--- config.mk ---
export PLATFORM = ihp-sg13g2
export DESIGN_NAME = uart_rx
export DESIGN_NICKNAME = d
export VERILOG_FILES = /design/src/rtl/uart_pkg.sv /design/src/rtl/uart_rx_sync.sv /design/src/rtl/uart_rx.sv
export SDC_FILE = /design/constraint.sdc
export NUM_CORES = 1
export LEC_CHECK = 0
export BUFFER_PORTS_ARGS = -buffer_cell sg13g2_buf_2
export CAP_MARGIN = 30
export CORE_MARGIN = 22
export CORE_UTILIZATION = 35
export CTS_CLUSTER_SIZE = 4
export DETAILED_ROUTE_END_ITERATION = 10
export PLACE_DENSITY = 0.6
export SYNTH_ARGS = -nofsm -noshare
export SYNTH_HDL_FRONTEND = slang
export SYNTH_HIERARCHICAL = 1
export SYNTH_SLANG_ARGS = --single-unit
--- constraint.sdc ---
create_clock -name clk -period 1.3 [get_ports clk]
set_clock_uncertainty 0.2 [all_clocks]
set_input_delay 0.13 -clock clk [delete_from_list [all_inputs] [get_ports clk]]
set_output_delay 0.13 -clock clk [all_outputs]
set_load 0.01 [all_outputs]
--- src/rtl/uart_pkg.sv ---
// rtl/uart_pkg.sv - shared UART types and constants for the receive path and baud generator.
package uart_pkg;

    localparam logic UART_IDLE_LEVEL = 1'b1;

    typedef enum logic [2:0] {
        IDLE   = 3'd0,
        START  = 3'd1,
        DATA   = 3'd2,
        PARITY = 3'd3,
        STOP   = 3'd4
    } rx_state_t;

    // Baud-select encoding, shared with the baud generator's divider table.
    localparam logic [2:0] BAUD_9600   = 3'b000;
    localparam logic [2:0] BAUD_19200  = 3'b001;
    localparam logic [2:0] BAUD_38400  = 3'b010;
    localparam logic [2:0] BAUD_57600  = 3'b011;
    localparam logic [2:0] BAUD_115200 = 3'b100;
    localparam logic [2:0] BAUD_230400 = 3'b101;
    localparam logic [2:0] BAUD_460800 = 3'b110;
    localparam logic [2:0] BAUD_921600 = 3'b111;

endpackage

--- src/rtl/uart_rx_sync.sv ---
// rtl/uart_rx_sync.sv - RX pin synchronizer with falling-edge (start-bit) detector.
module uart_rx_sync
    import uart_pkg::*;
#(
    parameter int SYNC_STAGES = 2
) (
    input  logic clk,
    input  logic rst_n,
    input  logic rxd,
    output logic rxd_sync,
    output logic fall_pulse
);

    logic [SYNC_STAGES-1:0] sync_q;
    logic                   prev_q;

    // Flops reset to the idle level so leaving reset never looks like a start bit.
    always_ff @(posedge clk) begin
        if (!rst_n) begin
            sync_q <= {SYNC_STAGES{UART_IDLE_LEVEL}};
            prev_q <= UART_IDLE_LEVEL;
        end else begin
            sync_q <= {sync_q[SYNC_STAGES-2:0], rxd};
            prev_q <= sync_q[SYNC_STAGES-1];
        end
    end

    assign rxd_sync   = sync_q[SYNC_STAGES-1];
    assign fall_pulse = ~sync_q[SYNC_STAGES-1] & prev_q;

endmodule

--- src/rtl/uart_rx.sv ---
// rtl/uart_rx.sv - UART receive engine: start detect, mid-bit sampling, valid/ready byte output.
// Parity checking and its ports are built only when UART_RX_PARITY_EN is defined.
module uart_rx
    import uart_pkg::*;
#(
    parameter int DATA_BITS   = 8,
    parameter int SYNC_STAGES = 2
) (
    input  logic                 clk,
    input  logic                 rst_n,
    input  logic                 i_rxd,
    input  logic                 i_rx_strb,
    output logic                 o_rx_strb_en,
    output logic [DATA_BITS-1:0] o_data,
    output logic                 o_valid,
    input  logic                 i_ready,
    output logic                 o_frame_err,
`ifdef UART_RX_PARITY_EN
    output logic                 o_overrun,
    input  logic                 i_parity_en,
    input  logic                 i_parity_odd,
    output logic                 o_parity_err
`else
    output logic                 o_overrun
`endif
);

    localparam int CNT_W = $clog2(DATA_BITS + 1);
    localparam logic [CNT_W-1:0] LAST_BIT = CNT_W'(DATA_BITS - 1);

    rx_state_t            state;
    logic [CNT_W-1:0]     bit_cnt;
    logic [DATA_BITS-1:0] shift_q;
    logic                 rxd_sync;
    logic                 fall_pulse;
`ifdef UART_RX_PARITY_EN
    logic                 par_pend;
`endif

    uart_rx_sync #(
        .SYNC_STAGES (SYNC_STAGES)
    ) u_sync (
        .clk        (clk),
        .rst_n      (rst_n),
        .rxd        (i_rxd),
        .rxd_sync   (rxd_sync),
        .fall_pulse (fall_pulse)
    );

    always_ff @(posedge clk) begin
        if (!rst_n) begin
            state        <= IDLE;
            o_rx_strb_en <= 1'b0;
            o_data       <= '0;
            o_valid      <= 1'b0;
            o_frame_err  <= 1'b0;
            o_overrun    <= 1'b0;
            bit_cnt      <= '0;
            shift_q      <= '0;
`ifdef UART_RX_PARITY_EN
            par_pend     <= 1'b0;
            o_parity_err <= 1'b0;
`endif
        end else begin
            o_frame_err <= 1'b0;
            o_overrun   <= 1'b0;
`ifdef UART_RX_PARITY_EN
            o_parity_err <= 1'b0;
`endif
            // A completing byte in STOP overrides this clear.
            if (o_valid && i_ready) begin
                o_valid <= 1'b0;
            end

            case (state)
                IDLE: begin
                    if (fall_pulse) begin
                        state        <= START;
                        o_rx_strb_en <= 1'b1;
                    end
                end
                START: begin
                    if (i_rx_strb) begin
                        if (!rxd_sync) begin
                            state   <= DATA;
                            bit_cnt <= '0;
`ifdef UART_RX_PARITY_EN
                            par_pend <= 1'b0;
`endif
                        end else begin
                            state        <= IDLE;
                            o_rx_strb_en <= 1'b0;
                        end
                    end
                end
                DATA: begin
                    if (i_rx_strb) begin
                        shift_q <= {rxd_sync, shift_q[DATA_BITS-1:1]};
                        bit_cnt <= bit_cnt + CNT_W'(1);
                        if (bit_cnt == LAST_BIT) begin
`ifdef UART_RX_PARITY_EN
                            state <= i_parity_en ? PARITY : STOP;
`else
                            state <= STOP;
`endif
                        end
                    end
                end
`ifdef UART_RX_PARITY_EN
                PARITY: begin
                    if (i_rx_strb) begin
                        par_pend <= (^shift_q) ^ rxd_sync ^ i_parity_odd;
                        state    <= STOP;
                    end
                end
`endif
                STOP: begin
                    if (i_rx_strb) begin
                        state        <= IDLE;
                        o_rx_strb_en <= 1'b0;
`ifdef UART_RX_PARITY_EN
                        o_parity_err <= par_pend;
`endif
                        if (rxd_sync) begin
                            if (!o_valid || i_ready) begin
                                o_data  <= shift_q;
                                o_valid <= 1'b1;
                            end else begin
                                o_overrun <= 1'b1;
                            end
                        end else begin
                            o_frame_err <= 1'b1;
                        end
                    end
                end
                default: begin
                    state        <= IDLE;
                    o_rx_strb_en <= 1'b0;
                end
            endcase
        end
    end

endmodule

# Word level (Yosys, flattened, before mapping)
# Cells that the tools add are included.
# totals
wordCells,60
register_bits,30
out_inout_bits,12
# op_classes
bitwise,3
n_eq_ne,11
add_sub_neg,1
n_reduce_logical,12
n_mux,23
# ops
operator,count
3-bit two-way mux,5
4-bit two-way mux,3
"2-bit inequality test, second input constant",6
3-bit one-hot mux with 4 select lines,1
4-bit AND reduction,3
1-bit two-way mux,11
5-bit AND reduction,2
4-bit one-hot mux with 2 select lines,1
"4-bit by 1-bit adder with 4-bit output, second input constant",1
"4-bit by 3-bit == test with 1-bit output, second input constant",1
1-bit one-hot mux with 4 select lines,1
"3-bit by 1-bit == test with 1-bit output, second input constant",1
"3-bit by 2-bit == test with 1-bit output, second input constant",1
"3-bit == test, second input constant",1
3-bit zero test,1
3-bit AND reduction,1
2-bit two-way mux,1
"2-bit by 1-bit inequality test with 1-bit output, second input constant",1
1-bit NOT,2
2-bit AND reduction,1
2-bit nonzero test,1
1-bit AND,1
1-bit logical AND,1
1-bit zero test,1
1-bit logical OR,1

# Longest topological paths before layout
# Gate-level depths: netlist (run 1).
# logic_depth
ltp_word,6
ltp_mapped,5

# By module
# The synthesis (run 1) kept the hierarchy.
# by_module_without_submodules
mod,n_inst,cells_per_inst,area_per_inst_um2,seq_area_each_um2
uart_rx,1,144,2375.0,1322.7
uart_rx_sync,1,8,194.1,147.0

# Least setup slack after synthesis (run 1)
# OpenSTA, ideal clock, no wires.
# synth_timing
path_kind,flip-flop to flip-flop
from,register state[0]
to,register o_data[1]
period_less_slack_ns,1.156
path_slack_ns,0.144
required_time_ns,0.974
t_arrival_ns,0.830
path_stages_with_launch,6
cell_sequence,dfrbpq_1 > nand3b_1 > nor4_2 > buf_8 > nand2b_1 > a21oi_1
# synth_via
elab_chain_cells,2
# synth_lines
item,line,text
from (decl),uart_rx.sv:31,rx_state_t state;
from (signal assigned),uart_rx.sv:52,state <= IDLE;
from (signal assigned),uart_rx.sv:78,state <= START;
from (signal assigned),uart_rx.sv:85,state <= DATA;
3-bit == test,uart_rx.sv:75,case (state)
4-bit AND reduction (no source line),-,
to (signal assigned),uart_rx.sv:126,o_data <= shift_q;
to (decl),uart_rx.sv:14,"output logic [DATA_BITS-1:0] o_data,"
# Every way passes these cells.
# A chain may end at the register's enable or synchronous reset.

# Worst setup path after layout (run 1)
# layout_timing
from,register state[2]
to,register o_data[0]
# Same word-level chain as after synthesis.

==> reports/metrics.yaml, run 1 <==
logic_synthesis:
  synthCells: 152
  synth_common_cells: "dfrbpq_1 (30), nand2_1 (22), a21oi_1 (20)"
  ys_warn_count: 4
  synthFlopType: "dfrbpq_1"
  yosysSeqAreaShare_pct: 57.21
  synthTopCellsByArea: "dfrbpq_1 (57%), a21oi_1 (7.1%), o21ai_1 (6.7%), nand2_1 (6.2%), nand2b_1 (5.6%)"
  ys_seq_elements: 30
  synthMostInstantiatedCell: "dfrbpq_1"
  yosys.area.top_type: "dfrbpq_1"
  yosysTopAreaCellShare_pct: 57.21
  avgSynthCellArea_um2: 16.90
  synth_cell_types: 24
  syn_area_um2: 2569
final_layout:
  diodes: 0
  nets: 223
  syn2layout_area_growth_pct: 23.23
  drive_gt1_share_pct: 14.22
floorplanning:
  start_util_pct: 36.16
  ios: 17
  die_y_um: 129.7
  die_area_um2: 16820
  core.rowCount: 22
  chipWidth_um: 129.7
  fp.coreArea_um2: 7105
  n_tap_cell: 0
detailed_routing:
  vias: 1147
  wl_per_cell_um: 19.03
  via_per_inst: 5.261
  dr.pass1.iters: 3
  wl_metal2_mm: 2.256
  wl_metal4_um: 10
  drtAntennaViolNets: 0
  drt-initial-drc-count: 53
  routed_wirelength_mm: 4.148
  drc_errors: 0
  metal3_wirelength_mm: 1.881
power:
  p_leak_nw: 253.1
  powerDensity_nw_per_um2: 568.0
  power_frac_seq_pct: 69.7
  clkPwrFrac_pct: 26.6
  pwr-share-comb_pct: 3.6
  p_int_mw: 1.533
  ir_drop_uv: 2269
  power.switching_mw: 0.2648
  sw_frac_of_total_pct: 14.73
clocking:
  clk_pin_slew_worst_paths_ns: 0.04
  clockRootBuffer: "buf_4"
  clkSinkCount: 30
  postCtsSetupRepairBufs: 0
  tritoncts: "built"
  clkLatencyLatePin_ns: 0.22
  cts_max_path_buffers: 2
  cts_buffers: 9
  htreeDepth: 3
setup_path:
  max_stage_delay_ns: 0.23
  crit_path_end_kind: "flip-flop"
  critPathMaxFanout: 8
  cpMaxStageDelayCell: "dfrbpq_1"
  r2r_cells: 5
  rr_endpoint: "o_data[0]"
  path_buf_inv: 1
  crit_family: "simple AND/OR/NAND/NOR gates"
  arrival_ns: 1.09
  critPathRequiredTime_ns: 1.20
  start_kind: "flip-flop"
  crit_chain: "nand3b_1 -> nor4_2 -> buf_2 -> nand2b_1 -> a21oi_1"
  critical_path_class: "flip-flop to flip-flop"
  rrSetupSlack_ns: 0.10
  timing.rr.start: "state[2]"
sta:
  drv_slew: 0
  hold_viol: 0
  setup_ws_ns: 0.1041
  fmax_mhz: 836.2
  worst_pin_slew_ns: 0.2228
  relSlewSlack_pct: 91.11
  rsz0062_at_grt: "no"
  finalCritPeriodShare_pct: 91.99
  tns_ns: 0
  period_needed_ns: 1.196
  setup_violations: 0
  drv_fanout: 0
global_route:
  grt_pass1_vias: 1183
  antenna_found_initial: 0
  grt_max_degree: 9
  grt_use_total_pct: 3.702
  overflow: 0
  grt_pass1_wl_mm: 6.768
hold_path:
  holdPathStages: 4
  holdPathEnd: "o_frame_err"
  min_from: "i_rx_strb"
  min_path_type: "input pin to flip-flop"
placement:
  gp_congestion: 0.4926
  dp_hpwl_mm: 3.007
  portBuffers: 16
  dp_slack_ns: 0.04084
flow_run:
  maxCapViolCount: 0
outcome:
  status: "finished, final reports clean"
## layout by cell type (no fill, tap or decap)
master / n
and3_1: 2
nor4_1: 3
dlygate4sd3_1: 4
buf_4: 10
nand2_1: 22
nor3_1: 3
tiehi: 30
nand3_1: 2
inv_1: 6
nand4_1: 3
o21ai_1: 19
a21oi_1: 20
nor2_1: 5
a22oi_1: 2
nand2b_1: 16
nor2_2: 1
buf_2: 18
nor2b_2: 1
a221oi_1: 1
nor4_2: 1
nor2b_1: 3
nand3b_1: 2
dfrbpq_1: 30
or3_1: 1
buf_1: 13
## sequential cells by signal, summed over array words and instances (netlist names)
register and count:
o_data 8, shift_q 8, bit_cnt 4, state 3
u_sync/sync_q 2, o_frame_err 1, o_overrun 1, o_rx_strb_en 1
o_valid 1, u_sync/prev_q 1
## cell families (layout without fill, tap and decap cells)
family | count (synthesis) | after routing | synth area share [%]
AOI/OAI and AO/OA | 42 | 42 | 15.18
other | 2 | 30 | 0.5650
and+or+nand+nor | 65 | 65 | 22.88
buffers and inverters | 13 | 51 | 4.167
DFF | 30 | 30 | 57.21
## worst max-delay path by stage
stage	depth (start not counted)	slack (ns)	from	end
after floorplan	5	0.14	state[0]	o_data[1]
after global placement	6	0.07	i_rx_strb	o_data[1]
after detailed placement	6	0.04	i_rx_strb	o_data[0]
after CTS	5	0.04	state[2]	o_data[0]
after global routing	5	0.007	state[2]	o_data[5]
final	5	0.10	state[2]	o_data[0]
## layer usage
| metal | track usage [%] | vias to the layer above | share of wire, % |
|---|---|---|---|
| Metal5 | 0 | - | 0 |
| Metal4 | 0 | 0 | 0.24 |
| Metal3 | 5.966 | 2 | 45 |
| Metal2 | 9.243 | 502 | 54 |
| Metal1 | - | 643 | - |
## power groups by stage
stage | registers, mW | logic (mW) | clock network (mW)
3_3_place_gp | 1.27 | 0.0572 | 0
4_1_cts | 1.25 | 0.0652 | 0.501
6_report | 1.25 | 0.0655 | 0.479
3_5_place_dp | 1.27 | 0.0574 | 0
5_1_grt | 1.25 | 0.0743 | 0.550
2_1_floorplan | 1.27 | 0.0357 | 0
## stage by stage
step           power, mW  instances  hold slack, ns  util [%]  cell area (µm²)
4_1_cts            1.820        218         0.02326     44.54             3164
3_3_place_gp       1.324        203         0.05720     41.62             2957
3_5_place_dp       1.325        203         0.06089     41.62             2957
6_report           1.798        218         0.03802     44.56             3166
2_1_floorplan      1.304        180        0.003287         -             2772
5_1_grt            1.878        218         0.03458     44.56             3166
## worst register-to-register path, stage delays in order (launching register included)
cell      delay (ns)
dfrbpq_1        0.23
nand3b_1        0.15
nor4_2          0.17
buf_2           0.16
nand2b_1        0.10
a21oi_1         0.06
## layout make-up
type	instances	area, µm²
Fill cell	461	3939
Sequential cell	30	1470
Multi-Input combinational cell	107	978.0
Timing Repair Buffer	36	337.5
Tie cell	30	217.7
Clock buffer	9	130.6
Inverter	4	21.77
Clock inverter	2	10.89
## repair_timing
item	4_1_cts	5_1_grt
endpoints found under the hold margin	7	0
setup endpoints to repair	0	4
gates resized for setup	0	1
hold buffers	4	0
No activity file was read; power rests on OpenSTA's default activity.
==> run 2: changes to the inputs <==
- CELL_PAD_IN_SITES_DETAIL_PLACEMENT: default -> 2
- CELL_PAD_IN_SITES_GLOBAL_PLACEMENT: default -> 2
- CORE_ASPECT_RATIO: default -> 1.75
- CTS_CLUSTER_DIAMETER: default -> 100
- PLACE_DENSITY: 0.6 -> 0.81
==> reports/metrics.yaml, run 2 (synthesis results as in run 1) <==
floorplanning:
  die_area_um2: 17110
  die_y_um: 157.3
  ios: 17
  start_util_pct: 36.44
  core.rowCount: 29
  chipWidth_um: 108.8
  fp.coreArea_um2: 7051
  n_tap_cell: 0
detailed_routing:
  wl_metal4_um: 73
  via_per_inst: 5.430
  wl_per_cell_um: 24.43
  drtAntennaViolNets: 0
  wl_metal2_mm: 3.607
  drc_errors: 0
  metal3_wirelength_mm: 1.719
  dr.pass1.iters: 4
  drt-initial-drc-count: 85
  routed_wirelength_mm: 5.399
  vias: 1200
global_route:
  overflow: 0
  grt_pass1_vias: 1298
  grt_max_degree: 9
  grt_pass1_wl_mm: 8.618
  antenna_found_initial: 0
  grt_use_total_pct: 4.826
sta:
  fmax_mhz: 823.1
  period_needed_ns: 1.215
  finalCritPeriodShare_pct: 93.46
  rsz0062_at_grt: "no"
  fin_hold_ws_ns: 0.04171
  relSlewSlack_pct: 89.98
  hold_viol: 0
  tns_ns: 0
  worst_pin_slew_ns: 0.2512
  drv_slew: 0
  setup_violations: 0
  drv_fanout: 0
final_layout:
  syn2layout_area_growth_pct: 24.51
  utilization_pct: 45.37
  multi_input_area_um2: 983.4
  final.fill_count: 480
  mostFrequentLayoutCell: "tiehi"
  diodes: 0
  nets: 226
  largest_registers: "o_data: 8 flops, shift_q: 8 flops, bit_cnt: 4 flops"
  layout_common_cells: "tiehi (30), dfrbpq_1 (28), nand2_1 (22)"
  drive_gt1_share_pct: 15.84
  final_area_um2: 3199
  register_area_um2: 1473
setup_path:
  critPathMaxFanout: 8
  cpMaxStageDelayCell: "nor4_2"
  crit_chain: "nand3b_1 -> nor4_2 -> buf_4 -> nand2_1 -> a21oi_1"
  r2r_cells: 5
  rr_endpoint: "o_data[6]"
  crit_path_end_kind: "flip-flop"
  max_stage_delay_ns: 0.24
  timing.rr.start: "state[0]"
  rrSetupSlack_ns: 0.09
  arrival_ns: 1.10
  start_kind: "flip-flop"
  critical_path_class: "flip-flop to flip-flop"
  critPathRequiredTime_ns: 1.19
clocking:
  cts_max_path_buffers: 2
  clkLatencyLatePin_ns: 0.22
  clockRootBuffer: "buf_4"
  cts_buffers: 9
  clk_pin_slew_worst_paths_ns: 0.04
  clkSinkCount: 30
  tritoncts: "built"
  htreeDepth: 3
placement:
  portBuffers: 16
  gp_congestion: 0.4815
  place_area_um2: 2959
  dp_hpwl_mm: 4.216
flow_run:
  maxCapViolCount: 0
hold_path:
  holdPathStages: 5
  min_from: "i_rx_strb"
  min_path_type: "input pin to flip-flop"
  holdPathEnd: "o_data[7]"
power:
  ir_drop_uv: 5933
  p_leak_nw: 245.4
  powerDensity_nw_per_um2: 564.8
outcome:
  status: "finished, final reports clean"
==> run 2: cell types whose count changed in the layout (fill, tap and decap cells not counted) <==
cell and delta:
buf_2 +1, nand2b_1 -1, nand2b_2 +1, buf_1 +2, dfrbpq_2 +2, dfrbpq_1 -2
==> run 2: routing by layer <==
layer	global-route usage, %	part of all wire, %
Metal2	15.56	67
Metal3	5.374	32
Metal4	0	1.4
Metal5	0	0
==> run 2: worst max-delay path by stage <==
| stage | start | end | slack [ns] |
|---|---|---|---|
| finish | state[0] | o_data[6] | 0.09 |
| global route | state[0] | o_data[2] | 0.0006 |
| CTS | i_ready | o_data[1] | 0.02 |
| detailed placement | i_rx_strb | shift_q[2] | 0.03 |
| global placement | i_rx_strb | shift_q[2] | 0.08 |
| floorplan | state[0] | o_data[1] | 0.14 |
==> run 2: what timing repair did <==
item / 4_1_cts / 5_1_grt
gates resized for setup: 0 / 6
hold endpoints to repair: 5 / 0
hold buffers: 4 / 0
setup buffers: 0 / 2
endpoints found under the setup margin: 0 / 18
==> run 2: critical path: cells and delay by family (launching register included) <==
family,cells,cell delay (ns)
flip-flops,1,0.19
buffers and inverters,1,0.18
AND/OR/NAND/NOR,3,0.44
AO/OA/AOI/OAI,1,0.08
==> run 2: final cells by class <==
cell class | instances | area share [%]
clock buffers | 9 | 4.084
multi-input cells | 107 | 30.74
clock inverters | 2 | 0.3403
repair buffers | 39 | 11.29
tie cells | 30 | 6.807
flip-flops and latches | 30 | 46.06
inverters | 4 | 0.6807
==> run 2: stage by stage <==
step / setup slack (ns) / power [mW] / instances
3_5_place_dp: 0.02736 / 1.328 / 204
5_1_grt: 0.0006433 / 1.877 / 221
3_3_place_gp: 0.08239 / 1.325 / 204
2_1_floorplan: 0.1438 / 1.304 / 180
4_1_cts: 0.02002 / 1.819 / 219
6_report: 0.08506 / 1.807 / 221
==> run 2: power breakdown <==
part	internal, mW	switching, mW
logic	0.0272	0.0430
registers	1.25	0.00386
clock network	0.257	0.225
==> run 3: changes to the inputs <==
--- a/config.mk
+++ b/config.mk
@@ -17,3 +17,3 @@
 export DETAILED_ROUTE_END_ITERATION = 10
-export PLACE_DENSITY = 0.81
+export PLACE_DENSITY_LB_ADDON = 0.1
 export SYNTH_ARGS = -nofsm -noshare
--- a/constraint.sdc
+++ b/constraint.sdc
@@ -4,2 +4,2 @@
 set_output_delay 0.13 -clock clk [all_outputs]
-set_load 0.01 [all_outputs]
+set_load 0.02 [all_outputs]
==> reports/metrics.yaml, run 3 (synthesis results as in run 1) <==
outcome:
  status: "finished, final reports clean"
sta:
  period_needed_ns: 1.223
  drv_fanout: 0
  finalCritPeriodShare_pct: 94.10
  relSlewSlack_pct: 91.44
  rsz0062_at_grt: "yes"
  hold_viol: 0
  drv_slew: 0
  fin_hold_ws_ns: 0.03522
  fmax_mhz: 817.4
  tns_ns: 0
  setup_violations: 0
  worst_pin_slew_ns: 0.2147
setup_path:
  critPathMaxFanout: 6
  start_kind: "flip-flop"
  arrival_ns: 1.11
  critPathRequiredTime_ns: 1.19
  crit_path_end_kind: "flip-flop"
  critical_path_class: "flip-flop to flip-flop"
power:
  ir_drop_uv: 9357
  p_leak_nw: 244.6
  powerDensity_nw_per_um2: 564.4
detailed_routing:
  via_per_inst: 5.575
  routed_wirelength_mm: 5.159
  drc_errors: 0
  dr.pass1.iters: 4
  wl_per_cell_um: 23.34
  drtAntennaViolNets: 0
  drt-initial-drc-count: 46
  vias: 1232
placement:
  portBuffers: 16
  gp_congestion: 0.4924
  dp_hpwl_mm: 4.057
final_layout:
  nets: 226
  syn2layout_area_growth_pct: 24.36
  largest_registers: "o_data: 8 flops, shift_q: 8 flops, bit_cnt: 4 flops"
  drive_gt1_share_pct: 14.48
  layout_common_cells: "dfrbpq_1 (30), tiehi (30), nand2_1 (22)"
  register_area_um2: 1470
  multi_input_area_um2: 978.0
  diodes: 0
  final.fill_count: 488
floorplanning:
  n_tap_cell: 0
  core.rowCount: 29
  ios: 17
  die_area_um2: 17110
  start_util_pct: 36.44
  die_y_um: 157.3
  fp.coreArea_um2: 7051
  chipWidth_um: 108.8
clocking:
  clk_pin_slew_worst_paths_ns: 0.04
  cts_max_path_buffers: 2
  cts_buffers: 9
  tritoncts: "built"
  clkSinkCount: 30
  clkLatencyLatePin_ns: 0.22
  clockRootBuffer: "buf_4"
  htreeDepth: 3
global_route:
  antenna_found_initial: 0
  grt_pass1_vias: 1254
  grt_pass1_wl_mm: 8.395
  grt_use_total_pct: 4.698
  overflow: 0
  grt_max_degree: 9
hold_path:
  min_path_type: "input pin to flip-flop"
flow_run:
  maxCapViolCount: 0
==> run 3: path summary, 6_finish.rpt <==
path	slack (ns)	to	depth (start not counted)	from
setup reg to reg	0.08	o_rx_strb_en	6	state[0]
setup / recovery	0.08	o_rx_strb_en	6	state[0]
hold reg to reg	0.07	u_sync/sync_q[1]	1	u_sync/sync_q[0]
hold / removal	0.04	o_frame_err	4	i_rx_strb
==> run 3: what timing repair did <==
action                                 CTS  global route
hold buffers                             4             0
gates resized for setup                  0             4
setup endpoints to repair                0             9
setup buffers                            0             0
endpoints found under the hold margin    4             0
==> run 3: stage by stage <==
step | utilization, % | instances | area (µm²) | setup WS, ns | power [mW]
after global placement | 42.23 | 206 | 2977 | 0.1268 | 1.328
after detailed placement | 42.23 | 206 | 2977 | 0.07594 | 1.331
after global routing | 45.32 | 221 | 3195 | -0.006969 | 1.880
final | 45.32 | 221 | 3195 | 0.07666 | 1.803
after CTS | 45.16 | 221 | 3184 | 0.05765 | 1.826
after floorplan | - | 180 | 2772 | 0.1416 | 1.306
==> run 3: layout make-up <==
| type | count | share of cell area, % |
|---|---|---|
| Clock buffer | 9 | 4.089 |
| Tie cell | 30 | 6.814 |
| Multi-Input combinational cell | 107 | 30.61 |
| Inverter | 4 | 0.6814 |
| Sequential cell | 30 | 46.00 |
| Clock inverter | 2 | 0.3407 |
| Timing Repair Buffer | 39 | 11.47 |
==> run 3: routing by layer <==
layer / part of all wire [%] / global-route usage, % / routed length, µm / up-vias
Metal3: 33 / 5.291 / 1687 / 8
Metal2: 66 / 15.07 / 3427 / 568
Metal4: 0.87 / 0 / 45 / 0
Metal5: 0 / 0 / 0 / -
Metal1: - / - / - / 656
==> run 3: report_power, final <==
part / switching (mW) / total [mW] / internal, mW
registers: 0.00480 / 1.25 / 1.25
logic: 0.0437 / 0.0715 / 0.0278
clock network: 0.220 / 0.477 / 0.257
==> run 3: worst max-delay path: stages (launching register included) <==
cell and delay, ns:
dfrbpq_1 0.19, buf_1 0.12, buf_1 0.14, o21ai_1 0.13
nor2b_1 0.13, o21ai_1 0.09, o21ai_1 0.11
